<file path="src/rtl/led_seq_pkg.sv">
// led_seq_pkg: shared FSM states, tick default and width helper
// for the status-LED blink arbiter and its prescaler.
package led_seq_pkg;

  typedef enum logic [2:0] {
    IDLE,
    ON,
    OFF,
    GAP,
    FIN
  } state_t;

  // 50 ms tick from the 48 MHz internal oscillator
  localparam int TICK_48MHZ = 2400000;

  // bits needed to hold 0..n-1 (at least one)
  function automatic int cnt_w(input int n);
    return (n > 1) ? $clog2(n) : 1;
  endfunction

endpackage

</file>
<file path="src/rtl/led_seq_arbiter_if.sv">
// led_seq_arbiter_if: request/ack/done bundle plus LED status.
// master drives req/count_in; slave returns ack/done/busy/owner/led.
interface led_seq_arbiter_if
  import led_seq_pkg::*;
#(
  parameter int NREQ  = 4,
  parameter int CNT_W = 4
);

  localparam int OW = cnt_w(NREQ);

  logic [NREQ-1:0]       req;
  logic [NREQ*CNT_W-1:0] count_in;
  logic [NREQ-1:0]       ack;
  logic [NREQ-1:0]       done;
  logic                  busy;
  logic [OW-1:0]         owner;
  logic                  led;

  modport master (
    output req, count_in,
    input  ack, done, busy, owner, led
  );

  modport slave (
    input  req, count_in,
    output ack, done, busy, owner, led
  );

endinterface

</file>
<file path="src/rtl/led_seq_arbiter_tick_prescaler.sv">
// tick_prescaler: divides clk by TICK_CYCLES, one-cycle tick on
// the terminal count; clr restarts the count synchronously.
module tick_prescaler
  import led_seq_pkg::*;
#(
  parameter int TICK_CYCLES = TICK_48MHZ
)(
  input  logic clk,
  input  logic reset,
  input  logic clr,
  output logic tick
);

  localparam int CW = cnt_w(TICK_CYCLES);
  localparam logic [CW-1:0] LAST = CW'(TICK_CYCLES - 1);

  logic [CW-1:0] cnt;

  assign tick = (cnt == LAST);

  always_ff @(posedge clk or posedge reset) begin
    if (reset)
      cnt <= '0;
    else if (clr || tick)
      cnt <= '0;
    else
      cnt <= cnt + 1'b1;
  end

endmodule

</file>
<file path="src/rtl/led_seq_arbiter.sv">
// led_seq_arbiter: fixed-priority owner of the status LED; plays
// N blinks then a dark gap. Ports: clk, reset, bus (slave modport).
// Optional idle heartbeat: define LED_SEQ_HEARTBEAT_EN.
module led_seq_arbiter
  import led_seq_pkg::*;
#(
  parameter int NREQ        = 4,
  parameter int CNT_W       = 4,
  parameter int TICK_CYCLES = TICK_48MHZ,
  parameter int ON_TICKS    = 4,
  parameter int OFF_TICKS   = 4,
  parameter int GAP_TICKS   = 20,
  parameter int HB_TICKS    = 10
)(
  input  logic            clk,
  input  logic            reset,
  led_seq_arbiter_if.slave bus
);

  localparam int OW = cnt_w(NREQ);
  localparam int M1 =
    (ON_TICKS > OFF_TICKS) ? ON_TICKS : OFF_TICKS;
  localparam int M2 =
    (GAP_TICKS > HB_TICKS) ? GAP_TICKS : HB_TICKS;
  localparam int PH_MAX = (M1 > M2) ? M1 : M2;
  localparam int PH_W = cnt_w(PH_MAX);

  state_t state, nxt;

  logic             tick;
  logic             clr;
  logic [PH_W-1:0]  ph;
  logic [PH_W-1:0]  ph_lim;
  logic             ph_done;
  logic             ph_run;
  logic [CNT_W-1:0] rem;

  logic             gnt_any;
  logic [OW-1:0]    gnt_idx;
  logic [CNT_W-1:0] gnt_cnt;
  logic             grant;

  logic [NREQ-1:0]  ack_q, ack_d;
  logic [NREQ-1:0]  done_q, done_d;
  logic             busy_q, busy_d;
  logic [OW-1:0]    owner_q, owner_d;
  logic             led_q, led_d;

  // lowest index wins: scan high to low so low overwrites
  always_comb begin
    gnt_any = 1'b0;
    gnt_idx = '0;
    for (int i = NREQ - 1; i >= 0; i--) begin
      if (bus.req[i]) begin
        gnt_any = 1'b1;
        gnt_idx = OW'(i);
      end
    end
  end

  assign gnt_cnt =
    bus.count_in[gnt_idx*CNT_W +: CNT_W];
  assign grant = (state == IDLE) && gnt_any;

  // every state change restarts the phase timing
  assign clr = (nxt != state);

  tick_prescaler #(
    .TICK_CYCLES(TICK_CYCLES)
  ) u_tick (
    .clk  (clk),
    .reset(reset),
    .clr  (clr),
    .tick (tick)
  );

  always_comb begin
    ph_lim = '0;
    unique case (state)
      IDLE:    ph_lim = PH_W'(HB_TICKS - 1);
      ON:      ph_lim = PH_W'(ON_TICKS - 1);
      OFF:     ph_lim = PH_W'(OFF_TICKS - 1);
      GAP:     ph_lim = PH_W'(GAP_TICKS - 1);
      default: ph_lim = '0;
    endcase
  end

`ifdef LED_SEQ_HEARTBEAT_EN
  assign ph_run = 1'b1;
`else
  assign ph_run = (state != IDLE);
`endif

  assign ph_done = tick && ph_run && (ph == ph_lim);

  always_ff @(posedge clk or posedge reset) begin
    if (reset)
      ph <= '0;
    else if (clr || ph_done)
      ph <= '0;
    else if (tick && ph_run)
      ph <= ph + 1'b1;
  end

  always_ff @(posedge clk or posedge reset) begin
    if (reset)
      rem <= '0;
    else if (grant)
      rem <= gnt_cnt;
    else if ((state == ON) && ph_done)
      rem <= rem - 1'b1;
  end

  // state register
  always_ff @(posedge clk or posedge reset) begin
    if (reset)
      state <= IDLE;
    else
      state <= nxt;
  end

  // next state; FIN holds until its done pulse is out, so a
  // zero-count grant spends ack and done in separate cycles
  always_comb begin
    nxt = state;
    unique case (state)
      IDLE:
        if (gnt_any)
          nxt = (gnt_cnt != '0) ? ON : FIN;
      ON:
        if (ph_done)
          nxt = OFF;
      OFF:
        if (ph_done)
          nxt = (rem != '0) ? ON : GAP;
      GAP:
        if (ph_done)
          nxt = FIN;
      FIN:
        if (done_q != '0)
          nxt = IDLE;
      default:
        nxt = IDLE;
    endcase
  end

  // output decode, registered below
  always_comb begin
    ack_d   = '0;
    done_d  = '0;
    busy_d  = (nxt != IDLE);
    owner_d = owner_q;
    led_d   = (nxt == ON);
    if (grant) begin
      ack_d[gnt_idx] = 1'b1;
      owner_d        = gnt_idx;
    end
    if ((nxt == FIN) && (state != IDLE))
      done_d[owner_q] = 1'b1;
`ifdef LED_SEQ_HEARTBEAT_EN
    if ((nxt == IDLE) && (state == IDLE))
      led_d = ph_done ? ~led_q : led_q;
`endif
  end

  always_ff @(posedge clk or posedge reset) begin
    if (reset) begin
      ack_q   <= '0;
      done_q  <= '0;
      busy_q  <= 1'b0;
      owner_q <= '0;
      led_q   <= 1'b0;
    end else begin
      ack_q   <= ack_d;
      done_q  <= done_d;
      busy_q  <= busy_d;
      owner_q <= owner_d;
      led_q   <= led_d;
    end
  end

  assign bus.ack   = ack_q;
  assign bus.done  = done_q;
  assign bus.busy  = busy_q;
  assign bus.owner = owner_q;
  assign bus.led   = led_q;

endmodule

</file>
<file path="src/flat_wrapper.sv">
// flat-port wrapper written by rule: the top's interface ports become plain ports
module led_seq_arbiter_flat import led_seq_pkg::*;
#(
  parameter int NREQ        = 4,
  parameter int CNT_W       = 4,
  parameter int TICK_CYCLES = TICK_48MHZ,
  parameter int ON_TICKS    = 4,
  parameter int OFF_TICKS   = 4,
  parameter int GAP_TICKS   = 20,
  parameter int HB_TICKS    = 10
)
  (clk, reset, bus_req, bus_count_in, bus_ack, bus_done, bus_busy, bus_owner, bus_led);
  led_seq_arbiter_if #(.NREQ(NREQ), .CNT_W(CNT_W)) bus_i ();
  input  logic clk;
  input  logic reset;
  input wire logic [$bits(bus_i.req)-1:0] bus_req;
  input wire logic [$bits(bus_i.count_in)-1:0] bus_count_in;
  output wire logic [$bits(bus_i.ack)-1:0] bus_ack;
  output wire logic [$bits(bus_i.done)-1:0] bus_done;
  output wire logic [$bits(bus_i.busy)-1:0] bus_busy;
  output wire logic [$bits(bus_i.owner)-1:0] bus_owner;
  output wire logic [$bits(bus_i.led)-1:0] bus_led;
  assign bus_i.req = bus_req;
  assign bus_i.count_in = bus_count_in;
  assign bus_ack = bus_i.ack;
  assign bus_done = bus_i.done;
  assign bus_busy = bus_i.busy;
  assign bus_owner = bus_i.owner;
  assign bus_led = bus_i.led;
  led_seq_arbiter #(.NREQ(NREQ), .CNT_W(CNT_W), .TICK_CYCLES(TICK_CYCLES), .ON_TICKS(ON_TICKS), .OFF_TICKS(OFF_TICKS), .GAP_TICKS(GAP_TICKS), .HB_TICKS(HB_TICKS)) u_core (.clk(clk), .reset(reset), .bus(bus_i));
endmodule
</file>
<file path="config.mk">
export PLATFORM = asap7
export DESIGN_NAME = led_seq_arbiter_flat
export DESIGN_NICKNAME = d
export VERILOG_FILES = /design/src/rtl/led_seq_pkg.sv /design/src/rtl/led_seq_arbiter_if.sv /design/src/rtl/led_seq_arbiter_tick_prescaler.sv /design/src/rtl/led_seq_arbiter.sv /design/src/flat_wrapper.sv
export SDC_FILE = /design/constraint.sdc
export NUM_CORES = 1
export LEC_CHECK = 0
export ABC_AREA = 1
export BUFFER_PORTS_ARGS = -buffer_cell BUFx4_ASAP7_75t_R
export CAP_MARGIN = 25
export CELL_PAD_IN_SITES_DETAIL_PLACEMENT = 2
export CELL_PAD_IN_SITES_GLOBAL_PLACEMENT = 2
export CORE_UTILIZATION = 25
export CORNER = TC
export CTS_BUF_LIST = BUFx16f_ASAP7_75t_R
export DETAILED_ROUTE_END_ITERATION = 10
export PLACE_DENSITY = 0.65
export SYNTH_ARGS = -nofsm -noshare
export SYNTH_HDL_FRONTEND = slang
export SYNTH_HIERARCHICAL = 1
export SYNTH_MINIMUM_KEEP_SIZE = 0
export SYNTH_SLANG_ARGS = --single-unit
</file>
<file path="constraint.sdc">
# times in ps, capacitances in fF
create_clock -name clk -period 495 [get_ports clk]
set_clock_uncertainty 10 [all_clocks]
set_input_delay 74.25 -clock clk [delete_from_list [all_inputs] [get_ports clk]]
set_output_delay 74.25 -clock clk [all_outputs]
set_load 0.5 [all_outputs]
</file>
* Word level (Yosys, flattened, before mapping)
Cells that the tools add are included.
** Word-level totals
- Input port bits :: 22
- Register bits :: 46
- Logic and storage cells :: 72
** Operators by class
- Shift operators :: 1
- Mux-type cells :: 28
- Eq/ne operators :: 9
- Add/sub/neg operators :: 3
- Magnitude comparators :: 4
- Reduce and logical (&&, ||, !) cells :: 18
** Operators with widths (count)
- 22-bit by 1-bit adder with 22-bit output (second input constant) :: 1
- 22-bit equality test (second input constant) :: 1
- 22-bit 2-to-1 mux :: 1
- 3-bit 2-to-1 mux :: 6
- 4-bit 2-to-1 mux :: 4
- 16-bit by 5-bit variable part select with 4-bit output :: 1
- 3-bit case mux with 5 select lines :: 1
- 5-bit case mux with 3 select lines :: 1
- 4-bit nonzero test :: 3
- 2-bit 2-to-1 mux :: 5
- 5-bit 2-to-1 mux :: 2
- 1-bit logical AND :: 7
- 3-bit by 1-bit equality test with 1-bit output (second input constant) :: 2
- 3-bit by 2-bit equality test with 1-bit output (second input constant) :: 2
- 3-bit equality test (second input constant) :: 2
- 2-bit by 3-bit less-than comparator with 1-bit output (second input constant) :: 2
- 1-bit 2-to-1 mux :: 6
- 3-bit nonzero test :: 2
- 5-bit by 1-bit adder with 5-bit output (second input constant) :: 1
- 5-bit equality test :: 1
- 1-bit demux with 2-bit select :: 2
- 2-bit by 1-bit >= comparator with 1-bit output (second input constant) :: 2
- 2-bit nonzero test :: 2
- 4-bit by 1-bit subtractor with 4-bit output (second input constant) :: 1
- other kinds (4) :: 5

* Depth between registers and ports, before layout
Gate-level depths: netlist (run 1).
- Depth after elaboration :: 12
- Mapped depth :: 19
- Mapped depth without buffers :: 18

* By module
The synthesis (run 1) kept the hierarchy.
** By module, submodules not included
- led_seq_arbiter :: instances 1, seq. area each 9.098 um^2, cells each 244, area each 30.603 um^2
- tick_prescaler :: instances 1, seq. area each 8.340 um^2, cells each 146, area each 21.185 um^2

* Least setup slack after synthesis (run 1)
OpenSTA, ideal clock, no wires.
- Path kind :: register to register
- From :: reg u_core.u_tick.cnt[0]
- To :: reg u_core.u_tick.cnt[4]
- Required time :: 458.1 ps
- Library setup time :: 26.9 ps
- Cell stages (with the launch flop) :: 20
- Clock period less this slack :: 493.4 ps
- Setup slack :: 1.6 ps
- Arrival time :: 456.6 ps
- Path through :: DFFASRHQNx1 > NOR2x2 > NAND2x2 > NOR2x2 > AND4x1 > OAI21x1 > AOI21x1 > NAND2x2 > NOR2x2 > INVx2 > OAI21x1 > AOI21x1 > XOR2x2 > INVx2 > NOR2x2 > INVx1 > INVx1 > OAI21x1 > BUFx4f > NOR3x1
** Between the ends
- Longest elaborated chain between the ends :: 8
- Elaborated cells between the ends (all ways) :: 11
- Those cells by class :: add/sub (1); eq/ne (2); mux (5); reduce/logical (3)
** RTL lines
- start, declared :: line led_seq_arbiter_tick_prescaler.sv:17 : logic [CW-1:0] cnt;
- start signal, assigned :: line led_seq_arbiter_tick_prescaler.sv:27 : cnt <= cnt + 1'b1;
- 22-bit equality test (*) :: line led_seq_arbiter_tick_prescaler.sv:19 : assign tick = (cnt == LAST);
- named net u_core.tick :: line led_seq_arbiter.sv:30 : logic tick;
- 1-bit logical AND (*) (2 in a row) :: line led_seq_arbiter.sv:94 : assign ph_done = tick && ph_run && (ph == ph_lim);
- 3-bit 2-to-1 mux, on equally long branches :: line led_seq_arbiter.sv:137, led_seq_arbiter.sv:131, led_seq_arbiter.sv:134
- 3-bit case mux with 5 select lines (*) :: line led_seq_arbiter.sv:126 : unique case (state)
- 3-bit inequality test (*) :: line led_seq_arbiter.sv:66 : assign clr = (nxt != state);
- named net u_core.clr :: line led_seq_arbiter.sv:31 : logic clr;
- 1-bit logical OR (*) :: line led_seq_arbiter_tick_prescaler.sv:24 : else if (clr || tick)
- 22-bit 2-to-1 mux (*) :: line led_seq_arbiter_tick_prescaler.sv:24
Mark *: on every way through the listed nets, which the timed path passes. The rest lies on a longest branch.
A chain may end at the register's enable or synchronous reset.

* Final worst setup path (run 1)
- From :: reg u_core.u_tick.cnt[6]
- To :: reg u_core.u_tick.cnt[10]
The elaborated chain is that of the path after synthesis.

==> results.toml, run 1 <==
[place]
gp_congestion = 0.559
portBuffers = 33
dp_cells = 593
place_hpwl_um = 905

[timing]
tightest_slew_ps = 211
drv_slew = 0
clock.fmax_mhz = 2110
setup-violations-final = 0
layout_min_cycle_time_ps = 475
fin_hold_ws_ps = 52.4
fin_crit_sh_pct = 95.9
max_slew_margin_pct = 33.9
hold_viol_final = 0

[logic_synthesis]
ys_seq_area_share_pct = 33.7
synth_top_area_share_pct = 33.7
syn_inst = 390
synth_seq_cells = 46
syn_area_per_cell_sq_um = 0.133
ys_warn_count = 34
yosysTopAreaCell = "DFFASRHQNx1"
ys_top_cells_by_area = "DFFASRHQNx1, NOR2x1, AOI21x1, OAI21x1, NAND3x1"
ys_types = 33
synth_area_sq_um = 51.8

[detailed_routing]
first_iter_violations = 51
vias_per_cell = 5.77
ant_nets = 0
remaining_drc_errors = 0
vias = 3534
routed_wl_um = 1120
first_pass_iters = 3
wl_per_cell_um = 1.83

[min_path]
holdCritPathClass = "input pin to flop"
hold_end = "u_core/bus.ack[1]$_DFF_PP0_"
holdPathStages = 2
worstHoldStart = "bus_req[1]"

[layout]
seqCellArea_sq_um = 17.4
area_growth_pct = 25.1
nNetsFinal = 528
diodes = 0
finalNonFillerCells = 613
drive_above_1_share_pct = 28.0
nFillCells = 1134
multi_input_area_sq_um = 30.0

[power_and_ir_drop]
power.leakage_nw = 48.9
ir_drop_v = 0.00243
p_per_area_nw_per_um2 = 7540

[cts]
ctsHoldBuffers = 0
clk_latency_ps = 42
numClockSinks = 46
clockBufferDepth = 2
path_clk_slew_ps = 12
cts-root-buf = "BUFx16f"
tritoncts = "built"
cts_buffers = 5
htreeDepth = 2

[critical_path]
r2r-start = "u_core/u_tick/cnt[6]$_DFF_PP0_"
cp_max_fo = 6
rrSetupSlack_ps = 20
path_class = "flop to flop"
r2r_cells = 19
end_kind = "flop"
reg2reg_to = "u_core/u_tick/cnt[10]$_DFF_PP0_"
critPathArrivalTime_ps = 488
critPathLaunchType = "flop"
required_ps = 508

[status]
status = "finished, final reports clean"

[die]
core_region_area_sq_um = 206
die_area_sq_um = 269
die_w_um = 16.4
start_util_pct = 25.2
rows = 53
fp.dieH_um = 16.4
ios = 34

[global_route]
track_usage_pct = 5.34
grt_pass1_vias = 3752
grt_max_degree = 25
grt_overflow_total = 0
grt_pass1_wl_um = 1820

[flow_run]
drv_cap = 0
==> report_power, final <==
part / switching (mW) / internal [mW] / total, mW
Combinational: 0.146 / 0.113 / 0.259
Sequential: 0.0150 / 0.0956 / 0.111
Clock: 0.0464 / 0.0720 / 0.118
==> cells in the mapped netlist <==
cell / instances
OR2x2: 1
NAND2x1: 31
INVx8: 1
OAI21x1: 27
DFFASRHQNx1: 46
INVx2: 4
NOR2x1: 58
BUFx4f: 3
AO21x1: 16
AO31x2: 1
TIEHIx1: 2
NOR3x1: 13
OAI22x1: 4
NOR2x2: 6
BUFx12f: 1
INVx4: 1
INVx1: 55
NAND3x1: 17
OR3x1: 4
BUFx3: 1
OR4x1: 1
AND4x1: 7
AND2x2: 16
XNOR2x2: 5
OA211x2: 1
BUFx2: 4
XOR2x2: 12
NAND2x2: 6
BUFx6f: 3
AOI21x1: 30
OA21x2: 2
AOI211x1: 1
AND3x1: 10
==> layout make-up <==
class,count,area share [%]
sequential,46,26.9
clock buffer,5,2.48
tap,106,4.77
multi-input combinational,269,46.4
inverter,61,4.46
clock inverter,3,0.315
timing repair buffer,77,11.6
tie,46,3.11
==> per-stage QoR <==
| step | setup slack (ps) | TNS, ps | total power [mW] | area (sq um) | util, % |
|---|---|---|---|---|---|
| after floorplan | 1.56 | 0 | 0.303 | 53.7 | - |
| after global placement | 10.0 | 0 | 0.351 | 61.7 | 30.0 |
| after detailed placement | 0.685 | 0 | 0.355 | 61.7 | 30.0 |
| after CTS | 4.24 | 0 | 0.474 | 63.5 | 30.9 |
| after global routing | -0.0400 | -0.0787 | 0.510 | 64.8 | 31.5 |
| final | 20.2 | 0 | 0.488 | 64.8 | 31.5 |
==> worst max-delay path by stage <==
stage / slack, ps / startpoint / to / cells after the start
2_1_floorplan: 2 / u_core/u_tick/cnt[0]$_DFF_PP0_ / u_core/u_tick/cnt[4]$_DFF_PP0_ / 19
3_3_place_gp: 10 / u_core/u_tick/cnt[5]$_DFF_PP0_ / u_core/u_tick/cnt[19]$_DFF_PP0_ / 19
3_5_place_dp: 0.7 / u_core/u_tick/cnt[5]$_DFF_PP0_ / u_core/u_tick/cnt[15]$_DFF_PP0_ / 19
4_1_cts: 4 / u_core/u_tick/cnt[5]$_DFF_PP0_ / u_core/u_tick/cnt[15]$_DFF_PP0_ / 19
5_1_grt: -0.04 / u_core/u_tick/cnt[10]$_DFF_PP0_ / u_core/u_tick/cnt[19]$_DFF_PP0_ / 18
6_report: 20 / u_core/u_tick/cnt[6]$_DFF_PP0_ / u_core/u_tick/cnt[10]$_DFF_PP0_ / 19
==> registers in the layout, summed over array words and instances, names as in the netlist <==
signal,flops
u_core/bus.led,1
u_core/ph,5
u_core/bus.ack,4
u_core/rem,4
u_core/bus.busy,1
u_core/bus.done,4
u_core/u_tick/cnt,22
u_core/bus.owner,2
u_core/state,3
==> layer usage <==
| metal | wire [um] | vias up | global-route usage [%] | part of all wire (%) |
|---|---|---|---|---|
| M5 | 28 | 0 | 1.47 | 2.5 |
| M4 | 32 | 30 | 1.20 | 2.8 |
| M3 | 609 | 68 | 11.8 | 54 |
| M7 | 0 | - | 0 | 0 |
| M1 | - | 1429 | - | - |
| M6 | 0 | 0 | 0 | 0 |
| M2 | 453 | 2007 | 11.3 | 40 |
==> layout by cell type, fill, tap and decap left out <==
cell,netlist,final
NOR2x1,58,57
INVx1,55,55
DFFASRHQNx1,46,46
TIEHIx1,2,46
BUFx3,1,39
BUFx4,0,33
NAND2x1,31,31
AOI21x1,30,30
OAI21x1,27,27
NAND3x1,17,17
AO21x1,16,16
AND2x2,16,16
NOR3x1,13,13
XOR2x2,12,12
AND3x1,10,10
NOR2x2,6,7
AND4x1,7,7
NAND2x2,6,6
BUFx16f,0,5
BUFx6f,3,5
INVx2,4,5
XNOR2x2,5,5
OR3x1,4,4
OAI22x1,4,4
INVx4,1,2
OA21x2,2,2
INVx3,0,1
INVx8,1,1
AOI211x1,1,1
OR4x1,1,1
OR2x2,1,1
AO31x2,1,1
OA211x2,1,1
==> critical path, cell delays in order, from the launching register on <==
cell	delay, ps
DFFASRHQNx1	71
NOR2x2	24
NAND2x2	14
NOR2x2	11
AND4x1	38
OAI21x1	18
AOI21x1	21
NAND2x2	15
NOR2x2	17
INVx2	11
OAI21x1	17
AOI21x1	16
XOR2x2	42
INVx2	10
NOR2x2	14
INVx1	10
INVx1	14
OAI21x1	31
BUFx6f	33
NOR2x1	15
==> kinds of logic (layout without fill, tap and decap cells) <==
logic type	Yosys count	after routing	share of synthesized area, %
AO/OA/AOI/OAI	82	82	18.1
XOR/XNOR	17	17	5.26
buffers and inverters	73	146	8.31
flip-flops	46	46	33.7
other	2	46	0.169
AND/OR/NAND/NOR	170	170	34.5
==> what timing repair did <==
action	CTS	global route
setup endpoints to repair	0	18
setup buffers	0	11
gates resized for setup	0	5
No activity file was read; power rests on OpenSTA's default activity.
==> inputs of run 2 (changes only) <==
--- a/config.mk
+++ b/config.mk
@@ -14,7 +14,7 @@
 export CORNER = TC
 export CTS_BUF_LIST = BUFx16f_ASAP7_75t_R
 export DETAILED_ROUTE_END_ITERATION = 10
-export PLACE_DENSITY = 0.65
+export PLACE_DENSITY = 0.54
 export SYNTH_ARGS = -nofsm -noshare
 export SYNTH_HDL_FRONTEND = slang
 export SYNTH_HIERARCHICAL = 1
==> run 2 against run 1 <==
Flip-flop and latch count is the same. Register-to-register slack gained 2 ps. Total power shrank 3.3%. Highest routed layer unchanged. Clock power is essentially flat. Combinational power shrank 7%. Design area shrank 0.70%. Maximum frequency grew 0.42%. Via count grew 1.1%. Sequential power is essentially flat. Global-route usage grew 0.14 points.
==> results.toml, run 2 (same netlist as run 1, synthesis figures left out) <==
[status]
status = "finished, final reports clean"

[flow_run]
drv_cap = 0

[timing]
hold_viol_final = 0
fin_crit_sh_pct = 95.5
clock.fmax_mhz = 2110
layout_min_cycle_time_ps = 473
rsz0062_at_grt = "no"
setup-violations-final = 0
tightest_slew_ps = 213
tns_ps = 0
max_slew_margin_pct = 33.5
drv_slew = 0

[critical_path]
slowest_delay_ps = 69
cpMostUsedCell = "OAI21x1"
critPathLaunchType = "flop"
required_ps = 509
crit_chain = "NOR2x1 > AND3x1 > AND4x1 > OAI21x1 > AOI21x1 > NAND2x2 > NOR2x2 > INVx2 > OAI21x1 > AOI21x1 > XOR2x2 > INVx2 > NOR2x2 > INVx1 > INVx1 > OAI21x1 > BUFx10 > NOR2x1"
critPathArrivalTime_ps = 487
r2r-start = "u_core/u_tick/cnt[11]$_DFF_PP0_"
crit_start = "u_core/u_tick/cnt[11]$_DFF_PP0_"
end_kind = "flop"
path_class = "flop to flop"
cp_max_fo = 11
slowest_stage = "DFFASRHQNx1"

[die]
core_region_area_sq_um = 206
start_util_pct = 25.2
ios = 34
fp.dieH_um = 16.4
rows = 53
die_w_um = 16.4
die_area_sq_um = 269

[min_path]
holdCritPathClass = "input pin to flop"
worstHoldStart = "bus_req[1]"

[power_and_ir_drop]
seqPwrFrac_pct = 23.9
power.leakage_nw = 48.4
power_uw = 472
combPwrFrac_pct = 51.0
power.switching_uw = 203
intPower_uw = 269
ir_drop_v = 0.00207
clockPowerShare_pct = 25.1
swShare_pct = 43.1
p_per_area_nw_per_um2 = 7340

[detailed_routing]
ant_nets = 0
wl_per_cell_um = 1.94
vias = 3573
routed_wl_um = 1180
first_pass_iters = 2
first_iter_violations = 60
remaining_drc_errors = 0
vias_per_cell = 5.88

[cts]
path_clk_slew_ps = 12
htreeDepth = 2
clockBufferDepth = 2
tritoncts = "built"
numClockSinks = 46
cts_buffers = 5
ctsHoldBuffers = 0
clk_latency_ps = 42
cts-root-buf = "BUFx16f"

[layout]
top_register = "u_core/u_tick/cnt"
area_growth_pct = 24.2
drive_above_1_share_pct = 27.1
multi_input_area_sq_um = 30.0
final_common_cell = "NOR2x1"
layout_common_cells = "NOR2x1, INVx1, DFFASRHQNx1, TIEHIx1, BUFx3"
utilization_pct = 31.3
nNetsFinal = 523
largest_register_ff_count = 22
diodes = 0
final_area_sq_um = 64.3
seqCellArea_sq_um = 17.4
finalNonFillerCells = 608
nFillCells = 1201
top_regs = "u_core/u_tick/cnt (22), u_core/ph (5)"

[global_route]
grt_pass1_wl_um = 1850
grt_overflow_total = 0
track_usage_pct = 5.48
grt_max_degree = 25
grt_pass1_vias = 3581

[place]
place_area_sq_um = 60.8
portBuffers = 33
place_hpwl_um = 914
gp_congestion = 0.559
dp_cells = 583
## run 2: cell count changes in the layout (fill, tap and decap cells not counted), sizes merged
| cell | before | now |
|---|---|---|
| BUF | 82 | 77 |
## run 2: cell type report
cell class                 count  share of cell area (%)
multi-input combinational    269                    46.7
sequential                    46                    27.1
timing repair buffer          72                    11.0
tap                          106                    4.81
inverter                      61                    4.47
tie                           46                    3.13
clock buffer                   5                    2.49
clock inverter                 3                   0.317
## run 2: metal layers
metal	vias up	routed length, um	GRT usage [%]
M5	0	33	1.49
M1	1419	-	-
M3	73	621	11.5
M4	37	31	1.24
M6	0	0	0
M2	2044	492	12.4
M7	-	0	0
## run 2: worst paths after layout
check / slack, ps / cells past startpoint / end
worst max register to register: 22 / 18 / u_core/u_tick/cnt[9]$_DFF_PP0_
worst min-delay path: 53 / 2 / u_core/bus.ack[1]$_DFF_PP0_
worst max-delay path: 22 / 18 / u_core/u_tick/cnt[9]$_DFF_PP0_
max in group asynchronous: 354 / 2 / u_core/bus.busy$_DFF_PP0_
worst min register to register: 55 / 1 / u_core/ph[3]$_DFFE_PP0P_
min in group asynchronous: 81 / 2 / u_core/u_tick/cnt[2]$_DFF_PP0_
## run 2: repair_timing
item,4_1_cts,5_1_grt
setup buffers,0,16
endpoints found under the setup margin,0,21
gates resized for setup,0,5
## run 2: per-stage QoR
stage,setup WS (ps),hold slack [ps]
final,22.2,52.8
after floorplan,1.56,52.7
after detailed placement,1.44,55.9
after global placement,7.47,54.9
after CTS,5.42,51.1
after global routing,0.578,50.4
## run 2: critical path, delay by kind of cell, from the launching register on
kind            cells  cell delay (ps)
simple gates        7              159
compound gates      5               90
xor+xnor            1               44
buf+inv             5               76
flops               1               69
## run 2: power groups by stage
stage	Sequential (mW)	Clock, mW	Combinational [mW]
finish	0.113	0.118	0.241
global route	0.114	0.125	0.255
global placement	0.114	0	0.229
floorplan	0.110	0	0.193
detailed placement	0.115	0	0.230
CTS	0.113	0.121	0.230
==> inputs of run 3 (changes only) <==
--- a/config.mk
+++ b/config.mk
@@ -10,11 +10,13 @@
 export CAP_MARGIN = 25
 export CELL_PAD_IN_SITES_DETAIL_PLACEMENT = 2
 export CELL_PAD_IN_SITES_GLOBAL_PLACEMENT = 2
-export CORE_UTILIZATION = 25
+export CORE_ASPECT_RATIO = 2
+export CORE_UTILIZATION = 37
 export CORNER = TC
 export CTS_BUF_LIST = BUFx16f_ASAP7_75t_R
 export DETAILED_ROUTE_END_ITERATION = 10
-export PLACE_DENSITY = 0.54
+export PLACE_DENSITY = 0.75
+export RECOVER_POWER = 25
 export SYNTH_ARGS = -nofsm -noshare
 export SYNTH_HDL_FRONTEND = slang
 export SYNTH_HIERARCHICAL = 1
==> run 3 against run 2 <==
Critical path type unchanged. Total power shrank 1.8%. Utilization grew 15 points. Via count shrank 2.2%. First-iteration DRC count shrank 52%. Sequential power is essentially flat. Largest cell class unchanged. Die area shrank 28%. Critical path depth grew 1. Global-route usage grew 2.5 points. Routed wire length grew 3.3%.
==> results.toml, run 3 (same netlist as run 1, synthesis figures left out) <==
[timing]
max_slew_margin_pct = 34.3
clock.fmax_mhz = 2110
tightest_slew_ps = 210
fin_hold_ws_ps = 53.0
fin_crit_sh_pct = 95.9
hold_viol_final = 0
layout_min_cycle_time_ps = 475
setup-violations-final = 0
drv_slew = 0

[global_route]
grt_max_degree = 25
grt_overflow_total = 0
track_usage_pct = 8.01
grt_pass1_wl_um = 1930
grt_pass1_vias = 3800

[layout]
area_growth_pct = 23.6
utilization_pct = 46.7
finalNonFillerCells = 617
drive_above_1_share_pct = 26.1
largest_register_ff_count = 22
top_register = "u_core/u_tick/cnt"
layout_common_cells = "NOR2x1, INVx1, DFFASRHQNx1, TIEHIx1, BUFx4"
final_common_cell = "NOR2x1"
top_regs = "u_core/u_tick/cnt (22), u_core/ph (5)"
diodes = 0
nNetsFinal = 516

[detailed_routing]
first_iter_violations = 29
routed.top_layer = "M5"
routedLengthm2_um = 315
first_pass_iters = 3
vias = 3493
vias_per_cell = 5.66
remaining_drc_errors = 0
routed_wl_um = 1220
wl_m4_um = 27
wl_per_cell_um = 1.97
dr_wl_m3_um = 835
ant_nets = 0

[critical_path]
required_ps = 507
end_kind = "flop"
critPathArrivalTime_ps = 487
cp_max_fo = 21
critPathLaunchType = "flop"
path_class = "flop to flop"

[place]
gp_congestion = 0.547
portBuffers = 33
dp_cells = 602
place_hpwl_um = 1040

[die]
start_util_pct = 37.8
fp.dieH_um = 18.7
die_area_sq_um = 194
die_w_um = 10.4
core_region_area_sq_um = 137
ios = 34
rows = 61

[flow_run]
drv_cap = 0

[cts]
cts-root-buf = "BUFx16f"
numClockSinks = 46
tritoncts = "built"
htreeDepth = 2
clk_latency_ps = 43
path_clk_slew_ps = 12
cts_buffers = 5
clockBufferDepth = 2

[power_and_ir_drop]
power.leakage_nw = 46.8
p_per_area_nw_per_um2 = 7240
ir_drop_v = 0.00324

[min_path]
holdCritPathClass = "input pin to flop"

[status]
status = "finished, final reports clean"
run 3: cell type report:
type / instances / area [sq um]
clock buffers: 5 / 1.60
clock inverters: 3 / 0.204
fillers: 910 / 73.0
inverters: 61 / 2.87
multi-input cells: 269 / 30.0
flip-flops and latches: 46 / 17.4
well taps: 122 / 3.56
tie cells: 46 / 2.01
repair buffers: 65 / 6.34
run 3: worst paths after layout:
check	start	slack (ps)	to	depth (start not counted)
max	u_core/u_tick/cnt[3]$_DFF_PP0_	20	u_core/u_tick/cnt[19]$_DFF_PP0_	19
min	bus_req[2]	53	u_core/bus.ack[2]$_DFF_PP0_	2
max reg2reg	u_core/u_tick/cnt[3]$_DFF_PP0_	20	u_core/u_tick/cnt[19]$_DFF_PP0_	19
min reg2reg	u_core/ph[2]$_DFFE_PP0P_	56	u_core/ph[2]$_DFFE_PP0P_	1
max in group asynchronous	reset	355	u_core/rem[1]$_DFFE_PP0P_	2
min in group asynchronous	reset	78	u_core/u_tick/cnt[4]$_DFF_PP0_	2
run 3: where the power goes:
part	total [mW]	switching, mW	internal, mW
logic	0.234	0.140	0.0945
registers	0.113	0.0171	0.0956
clock network	0.116	0.0445	0.0718
total	0.463	0.201	0.262
run 3: critical path, cell delays in order, from the launching register on:
cell	delay [ps]
DFFASRHQNx1	67
NOR2x1	26
NAND2x2	22
NOR2x2	20
AND4x1	25
OAI21x1	12
AOI21x1	17
NAND2x2	19
NOR2x2	18
AND2x2	30
NAND2x1	22
OAI21x1	21
INVx1	17
OAI21x1	18
NOR2x2	16
INVx1	10
INVx1	13
OAI21x1	14
BUFx10	34
AOI21x1	17
run 3: metal layers:
metal / up-vias / track usage, %
M3: 82 / 22.9
M7: - / 0
M5: 0 / 2.58
M2: 1975 / 11.0
M6: 0 / 0
M1: 1406 / -
M4: 30 / 1.11
run 3: stage by stage:
step | total power, mW | cell area (sq um) | setup WS (ps) | setup TNS (ps)
6_report | 0.463 | 64.0 | 20.4 | 0
4_1_cts | 0.464 | 63.3 | 6.11 | 0
3_3_place_gp | 0.342 | 61.5 | 12.7 | 0
3_5_place_dp | 0.346 | 61.5 | 2.54 | 0
2_1_floorplan | 0.303 | 53.7 | 1.56 | 0
5_1_grt | 0.483 | 64.0 | -1.19 | -1.19
run 3: timing repair:
item,CTS,global route
resized for setup,0,1
hold buffers,0,0
setup buffers,0,7
setup endpoints to repair,0,21
